File: src/rtl/krake_pkg.sv
// krake_pkg: definitions shared by the krake interconnect.
//   - state_e   : interconnect transaction states (IDLE/WAIT/DONE)
//   - *_BASE    : base addresses of the attached slaves; the slave index
//                 is the upper nibble of the master address
//   - *_W_DEF   : default master / slave-local address widths
package krake_pkg;

    localparam int ADR_W_DEF = 8;
    localparam int SUB_W_DEF = 4;

    typedef enum logic [1:0] {
        ST_IDLE = 2'd0,
        ST_WAIT = 2'd1,
        ST_DONE = 2'd2
    } state_e;

    // Channel ports occupy slaves 0..7, clock generators slaves 8..11.
    localparam logic [7:0] CH1_BASE  = 8'h00;
    localparam logic [7:0] CH2_BASE  = 8'h10;
    localparam logic [7:0] CH3_BASE  = 8'h20;
    localparam logic [7:0] CH4_BASE  = 8'h30;
    localparam logic [7:0] CH5_BASE  = 8'h40;
    localparam logic [7:0] CH6_BASE  = 8'h50;
    localparam logic [7:0] CH7_BASE  = 8'h60;
    localparam logic [7:0] CH8_BASE  = 8'h70;
    localparam logic [7:0] CLKA_BASE = 8'h80;
    localparam logic [7:0] CLKB_BASE = 8'h90;
    localparam logic [7:0] CLKC_BASE = 8'hA0;
    localparam logic [7:0] CLKD_BASE = 8'hB0;

endpackage

File: src/rtl/krake_intercon_if.sv
// krake_intercon_if: bus signals between the master, the interconnect and
// the peripheral slaves.
//   master-side : stb_i, we_i, adr_i, dat_i (requests)
//                 dat_o, ack_o, err_o, busy_o (responses)
//   slave-side  : s_stb_o, s_we_o, s_adr_o, s_dat_o (to slaves)
//                 s_dat_i (8 bits per slave, slave k at [8k+7:8k]), s_ack_i
// Modports:
//   slave  : the interconnect's view (it is the slave of the master bus)
//   master : the bus master / slave-array view driving the interconnect
interface krake_intercon_if
    import krake_pkg::*;
#(
    parameter int N_SLAVES = 12,
    parameter int ADR_W    = ADR_W_DEF,
    parameter int SUB_W    = SUB_W_DEF
);

    logic                  stb_i;
    logic                  we_i;
    logic [ADR_W-1:0]      adr_i;
    logic [7:0]            dat_i;
    logic [7:0]            dat_o;
    logic                  ack_o;
    logic                  err_o;
    logic                  busy_o;
    logic [N_SLAVES-1:0]   s_stb_o;
    logic                  s_we_o;
    logic [SUB_W-1:0]      s_adr_o;
    logic [7:0]            s_dat_o;
    logic [8*N_SLAVES-1:0] s_dat_i;
    logic [N_SLAVES-1:0]   s_ack_i;

    modport slave (
        input  stb_i, we_i, adr_i, dat_i, s_dat_i, s_ack_i,
        output dat_o, ack_o, err_o, busy_o, s_stb_o, s_we_o, s_adr_o, s_dat_o
    );

    modport master (
        output stb_i, we_i, adr_i, dat_i, s_dat_i, s_ack_i,
        input  dat_o, ack_o, err_o, busy_o, s_stb_o, s_we_o, s_adr_o, s_dat_o
    );

endinterface

File: src/rtl/krake_watchdog.sv
// krake_watchdog: counts cycles spent waiting for a slave acknowledge.
//   clk_i     : system clock
//   rst_i     : synchronous active-high reset
//   clr_i     : clear the count (held while not waiting)
//   en_i      : count this cycle
//   expired_o : current cycle is the last one allowed (TIMEOUT-th)
// The count saturates at TIMEOUT rather than wrapping.
module krake_watchdog #(
    parameter int TIMEOUT = 16
) (
    input  logic clk_i,
    input  logic rst_i,
    input  logic clr_i,
    input  logic en_i,
    output logic expired_o
);

    localparam int CNT_W = $clog2(TIMEOUT + 1);

    logic [CNT_W-1:0] cnt_q;

    always_ff @(posedge clk_i) begin
        if (rst_i || clr_i) begin
            cnt_q <= '0;
        end else if (en_i && (cnt_q != CNT_W'(TIMEOUT))) begin
            cnt_q <= cnt_q + 1'b1;
        end
    end

    // cnt_q counts completed wait cycles, so TIMEOUT-1 marks the final one.
    assign expired_o = (cnt_q >= CNT_W'(TIMEOUT - 1));

endmodule

File: src/rtl/krake_intercon.sv
// krake_intercon: master-to-N_SLAVES interconnect.
//   clk_i : system clock (rising edge)
//   rst_i : synchronous active-high reset
//   bus   : krake_intercon_if.slave (master request/response and slave
//           strobe/ack/data signals)
// Decodes adr_i[ADR_W-1:SUB_W] into a one-hot slave strobe held until that
// slave acks; returns registered read data with a one-cycle ack_o, or a
// one-cycle err_o for unmapped addresses.
// Build option: define KRAKE_INTERCON_TIMEOUT_EN to add a watchdog that
// raises err_o when the selected slave does not ack within TIMEOUT cycles.
module krake_intercon
    import krake_pkg::*;
#(
    parameter int N_SLAVES = 12,
    parameter int ADR_W    = ADR_W_DEF,
    parameter int SUB_W    = SUB_W_DEF,
    parameter int TIMEOUT  = 16
) (
    input  logic               clk_i,
    input  logic               rst_i,
    krake_intercon_if.slave    bus
);

    localparam int IDX_W = ADR_W - SUB_W;

    if (N_SLAVES < 1 || N_SLAVES > 2 ** IDX_W || TIMEOUT < 1) begin : g_bad_params
        $error("krake_intercon: illegal N_SLAVES/ADR_W/SUB_W/TIMEOUT combination");
    end

    state_e              state_q, state_d;
    logic [IDX_W-1:0]    idx_q, idx_d;
    logic [N_SLAVES-1:0] s_stb_q, s_stb_d;
    logic                s_we_q, s_we_d;
    logic [SUB_W-1:0]    s_adr_q, s_adr_d;
    logic [7:0]          s_dat_q, s_dat_d;
    logic [7:0]          dat_q, dat_d;
    logic                ack_q, ack_d;
    logic                err_q, err_d;
    logic [IDX_W-1:0]    adr_idx;
    logic                timeout;

    assign adr_idx = bus.adr_i[ADR_W-1:SUB_W];

`ifdef KRAKE_INTERCON_TIMEOUT_EN
    // Held clear outside WAIT, so every WAIT entry starts from zero.
    krake_watchdog #(
        .TIMEOUT (TIMEOUT)
    ) u_watchdog (
        .clk_i     (clk_i),
        .rst_i     (rst_i),
        .clr_i     (state_q != ST_WAIT),
        .en_i      (state_q == ST_WAIT),
        .expired_o (timeout)
    );
`else
    assign timeout = 1'b0;
`endif

    always_comb begin
        // NOTE: every output of this block gets a default first, so no path
        // leaves a variable unassigned and no latch is inferred.
        state_d = state_q;
        idx_d   = idx_q;
        s_stb_d = s_stb_q;
        s_we_d  = s_we_q;
        s_adr_d = s_adr_q;
        s_dat_d = s_dat_q;
        dat_d   = dat_q;
        ack_d   = 1'b0;
        err_d   = 1'b0;

        case (state_q)
            ST_IDLE: begin
                if (bus.stb_i) begin
                    idx_d   = adr_idx;
                    s_we_d  = bus.we_i;
                    s_adr_d = bus.adr_i[SUB_W-1:0];
                    s_dat_d = bus.dat_i;
                    if (32'(adr_idx) < N_SLAVES) begin
                        s_stb_d = N_SLAVES'(1) << adr_idx;
                        state_d = ST_WAIT;
                    end else begin
                        err_d   = 1'b1;
                        state_d = ST_DONE;
                    end
                end
            end
            ST_WAIT: begin
                // Ack is tested before timeout: an ack on the last allowed
                // cycle still completes normally.
                if (bus.s_ack_i[idx_q]) begin
                    dat_d   = bus.s_dat_i[8*int'(idx_q) +: 8];
                    ack_d   = 1'b1;
                    s_stb_d = '0;
                    state_d = ST_DONE;
                end else if (timeout) begin
                    err_d   = 1'b1;
                    s_stb_d = '0;
                    state_d = ST_DONE;
                end
            end
            ST_DONE: state_d = ST_IDLE;
            default: state_d = ST_IDLE;
        endcase
    end

    always_ff @(posedge clk_i) begin
        // NOTE: sequential state uses non-blocking assignments so every
        // register samples pre-edge values regardless of statement order.
        if (rst_i) begin
            state_q <= ST_IDLE;
            idx_q   <= '0;
            s_stb_q <= '0;
            s_we_q  <= 1'b0;
            s_adr_q <= '0;
            s_dat_q <= '0;
            dat_q   <= '0;
            ack_q   <= 1'b0;
            err_q   <= 1'b0;
        end else begin
            state_q <= state_d;
            idx_q   <= idx_d;
            s_stb_q <= s_stb_d;
            s_we_q  <= s_we_d;
            s_adr_q <= s_adr_d;
            s_dat_q <= s_dat_d;
            dat_q   <= dat_d;
            ack_q   <= ack_d;
            err_q   <= err_d;
        end
    end

    assign bus.dat_o   = dat_q;
    assign bus.ack_o   = ack_q;
    assign bus.err_o   = err_q;
    assign bus.busy_o  = (state_q != ST_IDLE);
    assign bus.s_stb_o = s_stb_q;
    assign bus.s_we_o  = s_we_q;
    assign bus.s_adr_o = s_adr_q;
    assign bus.s_dat_o = s_dat_q;

endmodule

File: src/flat_wrapper.sv
// flat-port wrapper written by rule: the top's interface ports become plain ports
module krake_intercon_flat import krake_pkg::*;
#(
    parameter int N_SLAVES = 12,
    parameter int ADR_W    = ADR_W_DEF,
    parameter int SUB_W    = SUB_W_DEF,
    parameter int TIMEOUT  = 16
)
  (clk_i, rst_i, bus_stb_i, bus_we_i, bus_adr_i, bus_dat_i, bus_s_dat_i, bus_s_ack_i, bus_dat_o, bus_ack_o, bus_err_o, bus_busy_o, bus_s_stb_o, bus_s_we_o, bus_s_adr_o, bus_s_dat_o);
  krake_intercon_if #(.N_SLAVES(N_SLAVES), .ADR_W(ADR_W), .SUB_W(SUB_W)) bus_i ();
  input  logic clk_i;
  input  logic rst_i;
  input wire logic [$bits(bus_i.stb_i)-1:0] bus_stb_i;
  input wire logic [$bits(bus_i.we_i)-1:0] bus_we_i;
  input wire logic [$bits(bus_i.adr_i)-1:0] bus_adr_i;
  input wire logic [$bits(bus_i.dat_i)-1:0] bus_dat_i;
  input wire logic [$bits(bus_i.s_dat_i)-1:0] bus_s_dat_i;
  input wire logic [$bits(bus_i.s_ack_i)-1:0] bus_s_ack_i;
  output wire logic [$bits(bus_i.dat_o)-1:0] bus_dat_o;
  output wire logic [$bits(bus_i.ack_o)-1:0] bus_ack_o;
  output wire logic [$bits(bus_i.err_o)-1:0] bus_err_o;
  output wire logic [$bits(bus_i.busy_o)-1:0] bus_busy_o;
  output wire logic [$bits(bus_i.s_stb_o)-1:0] bus_s_stb_o;
  output wire logic [$bits(bus_i.s_we_o)-1:0] bus_s_we_o;
  output wire logic [$bits(bus_i.s_adr_o)-1:0] bus_s_adr_o;
  output wire logic [$bits(bus_i.s_dat_o)-1:0] bus_s_dat_o;
  assign bus_i.stb_i = bus_stb_i;
  assign bus_i.we_i = bus_we_i;
  assign bus_i.adr_i = bus_adr_i;
  assign bus_i.dat_i = bus_dat_i;
  assign bus_i.s_dat_i = bus_s_dat_i;
  assign bus_i.s_ack_i = bus_s_ack_i;
  assign bus_dat_o = bus_i.dat_o;
  assign bus_ack_o = bus_i.ack_o;
  assign bus_err_o = bus_i.err_o;
  assign bus_busy_o = bus_i.busy_o;
  assign bus_s_stb_o = bus_i.s_stb_o;
  assign bus_s_we_o = bus_i.s_we_o;
  assign bus_s_adr_o = bus_i.s_adr_o;
  assign bus_s_dat_o = bus_i.s_dat_o;
  krake_intercon #(.N_SLAVES(N_SLAVES), .ADR_W(ADR_W), .SUB_W(SUB_W), .TIMEOUT(TIMEOUT)) u_core (.clk_i(clk_i), .rst_i(rst_i), .bus(bus_i));
endmodule
File: config.mk
export PLATFORM = ihp-sg13g2
export DESIGN_NAME = krake_intercon_flat
export DESIGN_NICKNAME = d
export VERILOG_FILES = /design/src/rtl/krake_pkg.sv /design/src/rtl/krake_intercon_if.sv /design/src/rtl/krake_watchdog.sv /design/src/rtl/krake_intercon.sv /design/src/flat_wrapper.sv
export SDC_FILE = /design/constraint.sdc
export NUM_CORES = 1
export LEC_CHECK = 0
export ABC_CLOCK_PERIOD_IN_PS = 1550
export BUFFER_PORTS_ARGS = -buffer_cell sg13g2_buf_2
export CORE_MARGIN = 25
export CORE_UTILIZATION = 45
export DETAILED_ROUTE_END_ITERATION = 12
export PLACE_DENSITY = 0.81
export SYNTH_ARGS = -nofsm -noshare
export SYNTH_HDL_FRONTEND = slang
export SYNTH_SLANG_ARGS = --single-unit
File: constraint.sdc
create_clock -name clk_i -period 1.55 [get_ports clk_i]
set_clock_uncertainty 0.05 [all_clocks]
set_input_delay 0.2325 -clock clk_i [delete_from_list [all_inputs] [get_ports clk_i]]
set_output_delay 0.2325 -clock clk_i [all_outputs]
set_load 0.01 [all_outputs]
==> results.ini, run 1 <==
[run_status]
status=complete, no violations

[finish]
regArea_um2=2009
fill_cells=585
stdcell_count=533
final_cell_mix=168 x buf_2, 41 x dfrbpq_1, 41 x tiehi
syn2layout_area_growth_pct=37.67
finalNetCount=656
n_antenna_cell=0
fin_util_pct=65.03
final_common_cell=buf_2
final_cell_area_um2=7009
drive_gt1_share_pct=34.71
multiInputGateArea_um2=2747

[place]
placed_area_um2=6815
dp_hpwl_um=14040
dpl.cell_count=514
io_buffers=163
gp_congestion=0.5201
pre_cts_ws_ns=0.02356

[routing]
drtIter0Drc=304
wl_per_cell_um=30.36
wl_metal2_um=9523
drc_errors=0
wl_metal3_um=5903
routed_via_density=5.672
via_count=3023
drt-pass1-iter-count=4
routed_wl_um=16180
route.metal4.wl_um=754
drtAntennaViolNets=0

[sta]
min_period_ns=1.457
final_max_slew_viol_count=0
drv_fanout=0
setup_viol=0
clock.fmax_mhz=686.5
setup_slack_ns=0.09327
slew_headroom_pct=91.00
worstMarginPinSlew_ns=0.2256
hold_viol=0
post-route-period-util_pct=93.98

[die]
io_pins=164
taps=0
die-area_um2=24450
fp.dieH_um=156.4
core-area_um2=10780
num_rows=27
start_util_pct=47.24
die_w_um=156.4

[global_route]
grt_pass1_wl_um=23210
grt_use_metal2_pct=25.21
first_global_vias=3088
metal4_usage_pct=0.2640
antenna_found_initial=0
grt_max_degree=9
grt_usage_pct=8.935
grt_overflow=0
grt_util_metal3_pct=11.90
grt_busiest_layer=Metal2

[logic_synthesis]
netlist_area_um2=5091
synthDistinctLibCells=32
ys_warn_count=1
synth_area_per_cell_um2=16.69
seq_area_frac_synth_pct=39.45
syn-instance-count=305
ys_ff_latch=41

[clock_tree]
root_buffer=buf_4
cts_sinks=41
cts_inserted_buffers=9
insertion_delay_ns=0.23
cts_tree=built
clkTransAtPathRegs_ns=0.05
h-tree-depth=3
cts_buffer_depth=2
cts_hold_buf=0

[power_and_ir_drop]
power_density_nw_per_um2=365.0
leakage_uw=0.2700
power.total_uw=2558
ir_worst_vdd_mv=5.688

[setup_path]
critPathBufInv=2
critical_path_class=flip-flop to flip-flop
worstPathCellList=buf_2 -> nor2b_2 -> nand3b_1 -> a21oi_2 -> buf_1 -> nor2_1 -> a221oi_1
critPathRequiredTime_ns=1.58
cp_top_family=simple AND/OR/NAND/NOR gates
slowest_stage=dfrbpq_1
slowest_delay_ns=0.26
worstSetupEndpointType=flip-flop
cp_max_fo=8
worstPathArrival_ns=1.49
start_kind=flip-flop

[worst_hold_path]
min_path_type=primary input to flip-flop

[flow_run]
drv_cap=0

## registers in the layout (all words and copies together) (netlist names)
signal              flops
u_core.bus.s_adr_o      4
u_core.bus.s_stb_o     12
u_core.bus.ack_o        1
u_core.bus.s_we_o       1
u_core.bus.dat_o        8
u_core.bus.err_o        1
u_core.state_q          2
u_core.bus.s_dat_o      8
u_core.idx_q            4
## what timing repair did
action	in CTS	in global routing
setup buffers	0	3
setup endpoints to repair	0	16
resized for setup	0	1
## cells by family (layout without fill, tap and decap cells)
family | count (synthesis) | after routing | share of synthesized area [%]
and+or+nand+nor | 122 | 122 | 19.96
AOI/OAI and AO/OA | 73 | 73 | 14.53
DFF | 41 | 41 | 39.45
muxes | 37 | 37 | 19.46
buffers and inverters | 31 | 219 | 6.451
other | 1 | 41 | 0.1426
## cell usage after synthesis
cell type,count,area (um2)
buf_2,4,36.29
and2_2,1,10.89
nor2b_1,3,27.22
a21o_1,2,25.40
and4_1,1,14.52
buf_8,3,70.76
nor4_1,4,43.55
nor2b_2,1,12.70
buf_16,1,45.36
nand4_1,2,21.77
a21oi_1,28,254.0
or2_1,2,18.14
a22oi_1,12,130.2
mux2_1,21,381.0
nand2b_1,11,99.79
buf_4,3,43.55
tiehi,1,7.258
nand2_2,1,10.89
nand2_1,40,290.3
o21ai_1,22,199.6
mux4_1,16,609.6
nor4_2,1,21.77
a21oi_2,1,14.52
and2_1,1,9.072
buf_1,13,94.35
dfrbpq_1,41,2009
nand3b_1,3,38.10
nor2_1,36,261.3
nor3_1,1,9.072
nand3_1,14,127.0
inv_1,7,38.10
a221oi_1,8,116.1
## stage by stage
stage | setup TNS [ns] | hold slack (ns)
floorplan | 0 | 0.2369
global placement | 0 | 0.2381
detailed placement | 0 | 0.2448
CTS | 0 | 0.1043
global route | -0.1413 | 0.09651
finish | 0 | 0.1190
## routing by layer
layer   up-vias  part of all wire (%)
Metal5        -                     0
Metal4        0                   4.7
Metal3      109                    36
Metal2     1355                    59
Metal1     1559                     -
## final timing paths
check | slack (ns) | endpoint | startpoint | cells after the start
setup / recovery | 0.09 | u_core.bus.dat_o[5]$_SDFFE_PP0P_ | u_core.idx_q[2]$_SDFFE_PP0P_ | 7
hold / removal | 0.12 | u_core.state_q[0]$_SDFFE_PP0P_ | rst_i | 2
hold reg to reg | 0.25 | u_core.bus.s_adr_o[3]$_SDFFE_PP0P_ | u_core.bus.s_adr_o[3]$_SDFFE_PP0P_ | 2
setup reg to reg | 0.09 | u_core.bus.dat_o[5]$_SDFFE_PP0P_ | u_core.idx_q[2]$_SDFFE_PP0P_ | 7
## worst register-to-register path, stage by stage (launching register included)
cell and delay [ns]:
dfrbpq_1 0.26, buf_2 0.18, nor2b_2 0.10, nand3b_1 0.19
a21oi_2 0.14, buf_1 0.18, nor2_1 0.07, a221oi_1 0.14
## area by class of cell
| type | instances | area share (%) |
|---|---|---|
| clock buffers | 9 | 1.864 |
| clock inverters | 7 | 0.5436 |
| inverters | 7 | 0.5436 |
| multi-input cells | 232 | 39.19 |
| flip-flops and latches | 41 | 28.66 |
| tie cells | 41 | 4.245 |
| repair buffers | 196 | 24.95 |
## report_power, final
| part | switching [uW] | total [uW] | internal [uW] |
|---|---|---|---|
| registers | 26.2 | 1530 | 1500 |
| clock network | 248 | 475 | 227 |
| logic | 261 | 554 | 293 |
Power figures use the tool's default switching activity.
==> inputs of run 2 (changes only) <==
--- a/config.mk
+++ b/config.mk
@@ -5,12 +5,14 @@
 export SDC_FILE = /design/constraint.sdc
 export NUM_CORES = 1
 export LEC_CHECK = 0
-export ABC_CLOCK_PERIOD_IN_PS = 1550
+export ABC_CLOCK_PERIOD_IN_PS = 1300
 export BUFFER_PORTS_ARGS = -buffer_cell sg13g2_buf_2
+export CELL_PAD_IN_SITES_DETAIL_PLACEMENT = 1
+export CELL_PAD_IN_SITES_GLOBAL_PLACEMENT = 1
 export CORE_MARGIN = 25
-export CORE_UTILIZATION = 45
+export CORE_UTILIZATION = 32
 export DETAILED_ROUTE_END_ITERATION = 12
-export PLACE_DENSITY = 0.81
+export PLACE_DENSITY = 0.8
 export SYNTH_ARGS = -nofsm -noshare
 export SYNTH_HDL_FRONTEND = slang
 export SYNTH_SLANG_ARGS = --single-unit
==> constraint.sdc (replaced) <==
create_clock -name clk_i -period 1.3 [get_ports clk_i]
set_clock_uncertainty 0.05 [all_clocks]
set_input_delay 0.195 -clock clk_i [delete_from_list [all_inputs] [get_ports clk_i]]
set_output_delay 0.195 -clock clk_i [all_outputs]
set_load 0.01 [all_outputs]
==> results.ini, run 2 (same netlist as run 1, synthesis figures left out) <==
[clock_tree]
cts_tree=built
root_buffer=buf_4
cts_sinks=41
cts_hold_buf=0
cts_buffer_depth=2
clkTransAtPathRegs_ns=0.04
cts_inserted_buffers=9
insertion_delay_ns=0.23
h-tree-depth=3

[setup_path]
cpMostUsedCell=o21ai_1
rrSetupSlack_ns=0.08
slowest_stage=nor4_2
cp_max_fo=8
start_kind=flip-flop
cp-startpoint=u_core.idx_q[2]$_SDFFE_PP0P_
reg2reg_from=u_core.idx_q[2]$_SDFFE_PP0P_
worstSetupEndpointType=flip-flop
critPathRequiredTime_ns=1.36
critical_path_class=flip-flop to flip-flop
slowest_delay_ns=0.24
critPathBufInv=1
cp_top_family=simple AND/OR/NAND/NOR gates
worstPathArrival_ns=1.28
worstPathCellList=mux2_1 -> o21ai_1 -> nor4_2 -> and2_2 -> buf_8 -> o21ai_1

[sta]
setup_slack_ns=0.07994
clock.fmax_mhz=819.6
grt_setup_unrepaired=yes
setup_viol=0
worstMarginPinSlew_ns=0.2365
drv_fanout=0
post-route-period-util_pct=93.85
fin_hold_ws_ns=0.08772
min_period_ns=1.220
slew_headroom_pct=90.57
final_max_slew_viol_count=0
hold_viol=0

[global_route]
antenna_found_initial=0
grt_overflow=0
grt_max_degree=9
grt_pass1_wl_um=25090
first_global_vias=3259
grt_usage_pct=7.341

[place]
dpl.cell_count=519
gp_congestion=0.6319
pre_cts_ws_ns=-0.03507
dp_hpwl_um=15020
io_buffers=163

[die]
num_rows=32
start_util_pct=33.60
die_w_um=176.1
die-area_um2=31020
fp.dieH_um=176.1
taps=0
io_pins=164
core-area_um2=15150

[power_and_ir_drop]
power.internal_uw=2440
switchingPower_uw=647.7
combPwrFrac_pct=22.4
leakage_uw=0.4752
switching_share_pct=20.97
p_clk_share_pct=18.4
power_density_nw_per_um2=426.6
ir_worst_vdd_mv=8.153
sequentialPowerShare_pct=59.1

[routing]
drtAntennaViolNets=0
routed_wl_um=17210
drt-pass1-iter-count=4
drc_errors=0
drtIter0Drc=192
wl_per_cell_um=31.45
via_count=3001
routed_via_density=5.486

[finish]
multiInputGateArea_um2=2752
fin_util_pct=47.77
final_cell_mix=170 x buf_2, 41 x tiehi, 40 x nand2_1
drive_gt1_share_pct=36.38
n_antenna_cell=0
regArea_um2=2014
largest_register_ffs=12
fill_cells=1127
syn2layout_area_growth_pct=42.20
final_common_cell=buf_2
stdcell_count=547
finalNetCount=670

[worst_hold_path]
hold_path.startpoint=bus_adr_i[3]
min_path_type=primary input to flip-flop

[flow_run]
drv_cap=0

[run_status]
status=complete, no violations

run 2: repair_timing:
| item | 4_1_cts | 5_1_grt |
|---|---|---|
| setup buffers | 1 | 11 |
| setup endpoints to repair | 16 | 19 |
| pin swaps | 1 | 14 |
| resized for setup | 2 | 6 |
run 2: final cells by class:
class	count	area share (%)
clock buffers	9	1.805
clock inverters	7	0.5263
inverters	7	0.5263
multi-input cells	232	38.02
flip-flops and latches	41	27.82
tie cells	41	4.110
repair buffers	210	27.19
run 2: path summary, 6_finish.rpt:
check / to / cells after the start
worst min register to register: u_core.bus.s_we_o$_SDFFE_PP0P_ / 2
worst max register to register: u_core.bus.s_stb_o[9]$_SDFFE_PP0P_ / 6
worst min-delay path: u_core.bus.s_adr_o[3]$_SDFFE_PP0P_ / 3
worst max-delay path: u_core.bus.s_stb_o[9]$_SDFFE_PP0P_ / 6
run 2: layer usage:
layer	routed length, um	part of all wire (%)	vias to the layer above	global-route usage, %
Metal5	0	0	-	0
Metal4	360	2.1	0	0.2446
Metal3	7477	43	41	11.11
Metal2	9367	54	1375	18.91
Metal1	-	-	1585	-
run 2: through the flow:
stage          setup TNS [ns]  cell area, um2  power [uW]
5_1_grt               -0.2242            7239        3237
4_1_cts                     0            7140        3106
3_3_place_gp                0            6953        2506
2_1_floorplan               0            5382        2234
3_5_place_dp          -0.1913            6953        2526
6_report                    0            7239        3088
run 2: worst reg2reg max path: stages (launching register included):
cell and delay, ns:
dfrbpq_2 0.23, mux2_1 0.15, o21ai_1 0.07, nor4_2 0.24
and2_2 0.20, buf_8 0.10, o21ai_1 0.06
run 2: power by group through the flow:
stage	clock (uW)	sequential, uW	combinational, uW
CTS	595	1830	685
floorplan	0	1850	385
global route	645	1830	761
finish	570	1830	692
global placement	0	1850	661
detailed placement	0	1850	677
==> inputs of run 3 (changes only) <==
--- a/config.mk
+++ b/config.mk
@@ -12,6 +12,7 @@
 export CORE_MARGIN = 25
 export CORE_UTILIZATION = 32
 export DETAILED_ROUTE_END_ITERATION = 12
+export MAX_ROUTING_LAYER = Metal4
 export PLACE_DENSITY = 0.8
 export SYNTH_ARGS = -nofsm -noshare
 export SYNTH_HDL_FRONTEND = slang
==> results.ini, run 3 (same netlist as run 1, synthesis figures left out) <==
[place]
io_buffers=163
dp_hpwl_um=15020
gp_congestion=0.7958
placed_area_um2=6953

[die]
taps=0
fp.dieH_um=176.1
io_pins=164
die_w_um=176.1
die-area_um2=31020
num_rows=32
core-area_um2=15150
start_util_pct=33.60

[finish]
syn2layout_area_growth_pct=42.12
finalNetCount=670
fin_util_pct=47.75
regArea_um2=2014
final_cell_area_um2=7236
multiInputGateArea_um2=2749
fill_cells=1128
final_cell_mix=170 x buf_2, 41 x tiehi, 40 x nand2_1
drive_gt1_share_pct=36.20
n_antenna_cell=0
largest_register_ffs=12
final_common_cell=buf_2

[sta]
min_period_ns=1.221
grt_setup_unrepaired=yes
worstMarginPinSlew_ns=0.2337
tns_ns=0
hold_viol=0
clock.fmax_mhz=819.2
slew_headroom_pct=90.68
final_max_slew_viol_count=0
post-route-period-util_pct=93.90
drv_fanout=0
setup_viol=0

[routing]
routed_wl_um=17210
highest_layer=Metal4
routed_via_density=5.446
drt-pass1-iter-count=4
wl_metal2_um=9478
wl_per_cell_um=31.46
drc_errors=0
via_count=2979
route.metal4.wl_um=279
wl_metal3_um=7450
drtAntennaViolNets=0
drtIter0Drc=192

[clock_tree]
insertion_delay_ns=0.23
cts_tree=built
root_buffer=buf_4
cts_inserted_buffers=9
h-tree-depth=3
clkTransAtPathRegs_ns=0.04
cts_buffer_depth=2
cts_sinks=41

[global_route]
grt_max_degree=9
grt_overflow=0
grt_pass1_wl_um=25240
grt_usage_pct=10.20
first_global_vias=3257
antenna_found_initial=0

[power_and_ir_drop]
power.total_uw=3091
power_density_nw_per_um2=427.1
leakage_uw=0.4752
ir_worst_vdd_mv=8.062

[setup_path]
start_kind=flip-flop
critical_path_class=flip-flop to flip-flop
worstSetupEndpointType=flip-flop
worstPathArrival_ns=1.28
cp_max_fo=8
critPathRequiredTime_ns=1.36

[run_status]
status=complete, no violations

[worst_hold_path]
min_path_type=primary input to flip-flop

[flow_run]
drv_cap=0

## run 3: through the flow
| step | hold slack, ns | setup WS (ns) | std cells |
|---|---|---|---|
| after floorplan | 0.2369 | 0.08620 | 345 |
| after global routing | 0.05757 | -0.04278 | 547 |
| after detailed placement | 0.2441 | -0.03507 | 519 |
| after global placement | 0.2349 | 0.004602 | 519 |
| final | 0.08717 | 0.07928 | 547 |
| after CTS | 0.07076 | 0.02516 | 536 |
## run 3: cell type report
class,count,area share [%]
Timing Repair Buffer,210,27.21
Tie cell,41,4.112
Clock buffer,9,1.805
Sequential cell,41,27.83
Multi-Input combinational cell,232,37.99
Clock inverter,7,0.5266
Inverter,7,0.5266
## run 3: routing by layer
metal / track usage [%] / up-vias
Metal1: - / 1588
Metal2: 19.02 / 1356
Metal3: 11.07 / 35
Metal4: 0.2446 / 0
Metal5: - / -
## run 3: where the power goes
group          internal [uW]  switching, uW  total, uW
registers               1790           32.1       1830
clock network            271            301        572
logic                    374            318        692
## run 3: final timing paths
| check | from | to | slack, ns | cells past startpoint |
|---|---|---|---|---|
| setup reg to reg | u_core.idx_q[2]$_SDFFE_PP0P_ | u_core.bus.s_stb_o[9]$_SDFFE_PP0P_ | 0.08 | 6 |
| setup / recovery | u_core.idx_q[2]$_SDFFE_PP0P_ | u_core.bus.s_stb_o[9]$_SDFFE_PP0P_ | 0.08 | 6 |
| hold reg to reg | u_core.bus.s_we_o$_SDFFE_PP0P_ | u_core.bus.s_we_o$_SDFFE_PP0P_ | 0.25 | 2 |
| hold / removal | bus_dat_i[3] | u_core.bus.s_dat_o[3]$_SDFFE_PP0P_ | 0.09 | 3 |
## run 3: critical path: stages (launching register included)
cell and delay [ns]:
dfrbpq_2 0.23, mux2_1 0.15, o21ai_1 0.07, nor4_2 0.24, and2_2 0.20, buf_8 0.10, o21ai_1 0.06
## run 3: what timing repair did
action	in CTS	in global routing
gates resized for setup	2	5
endpoints found under the setup margin	16	18
setup buffers	1	11
hold buffers	0	0
pin swaps	1	11
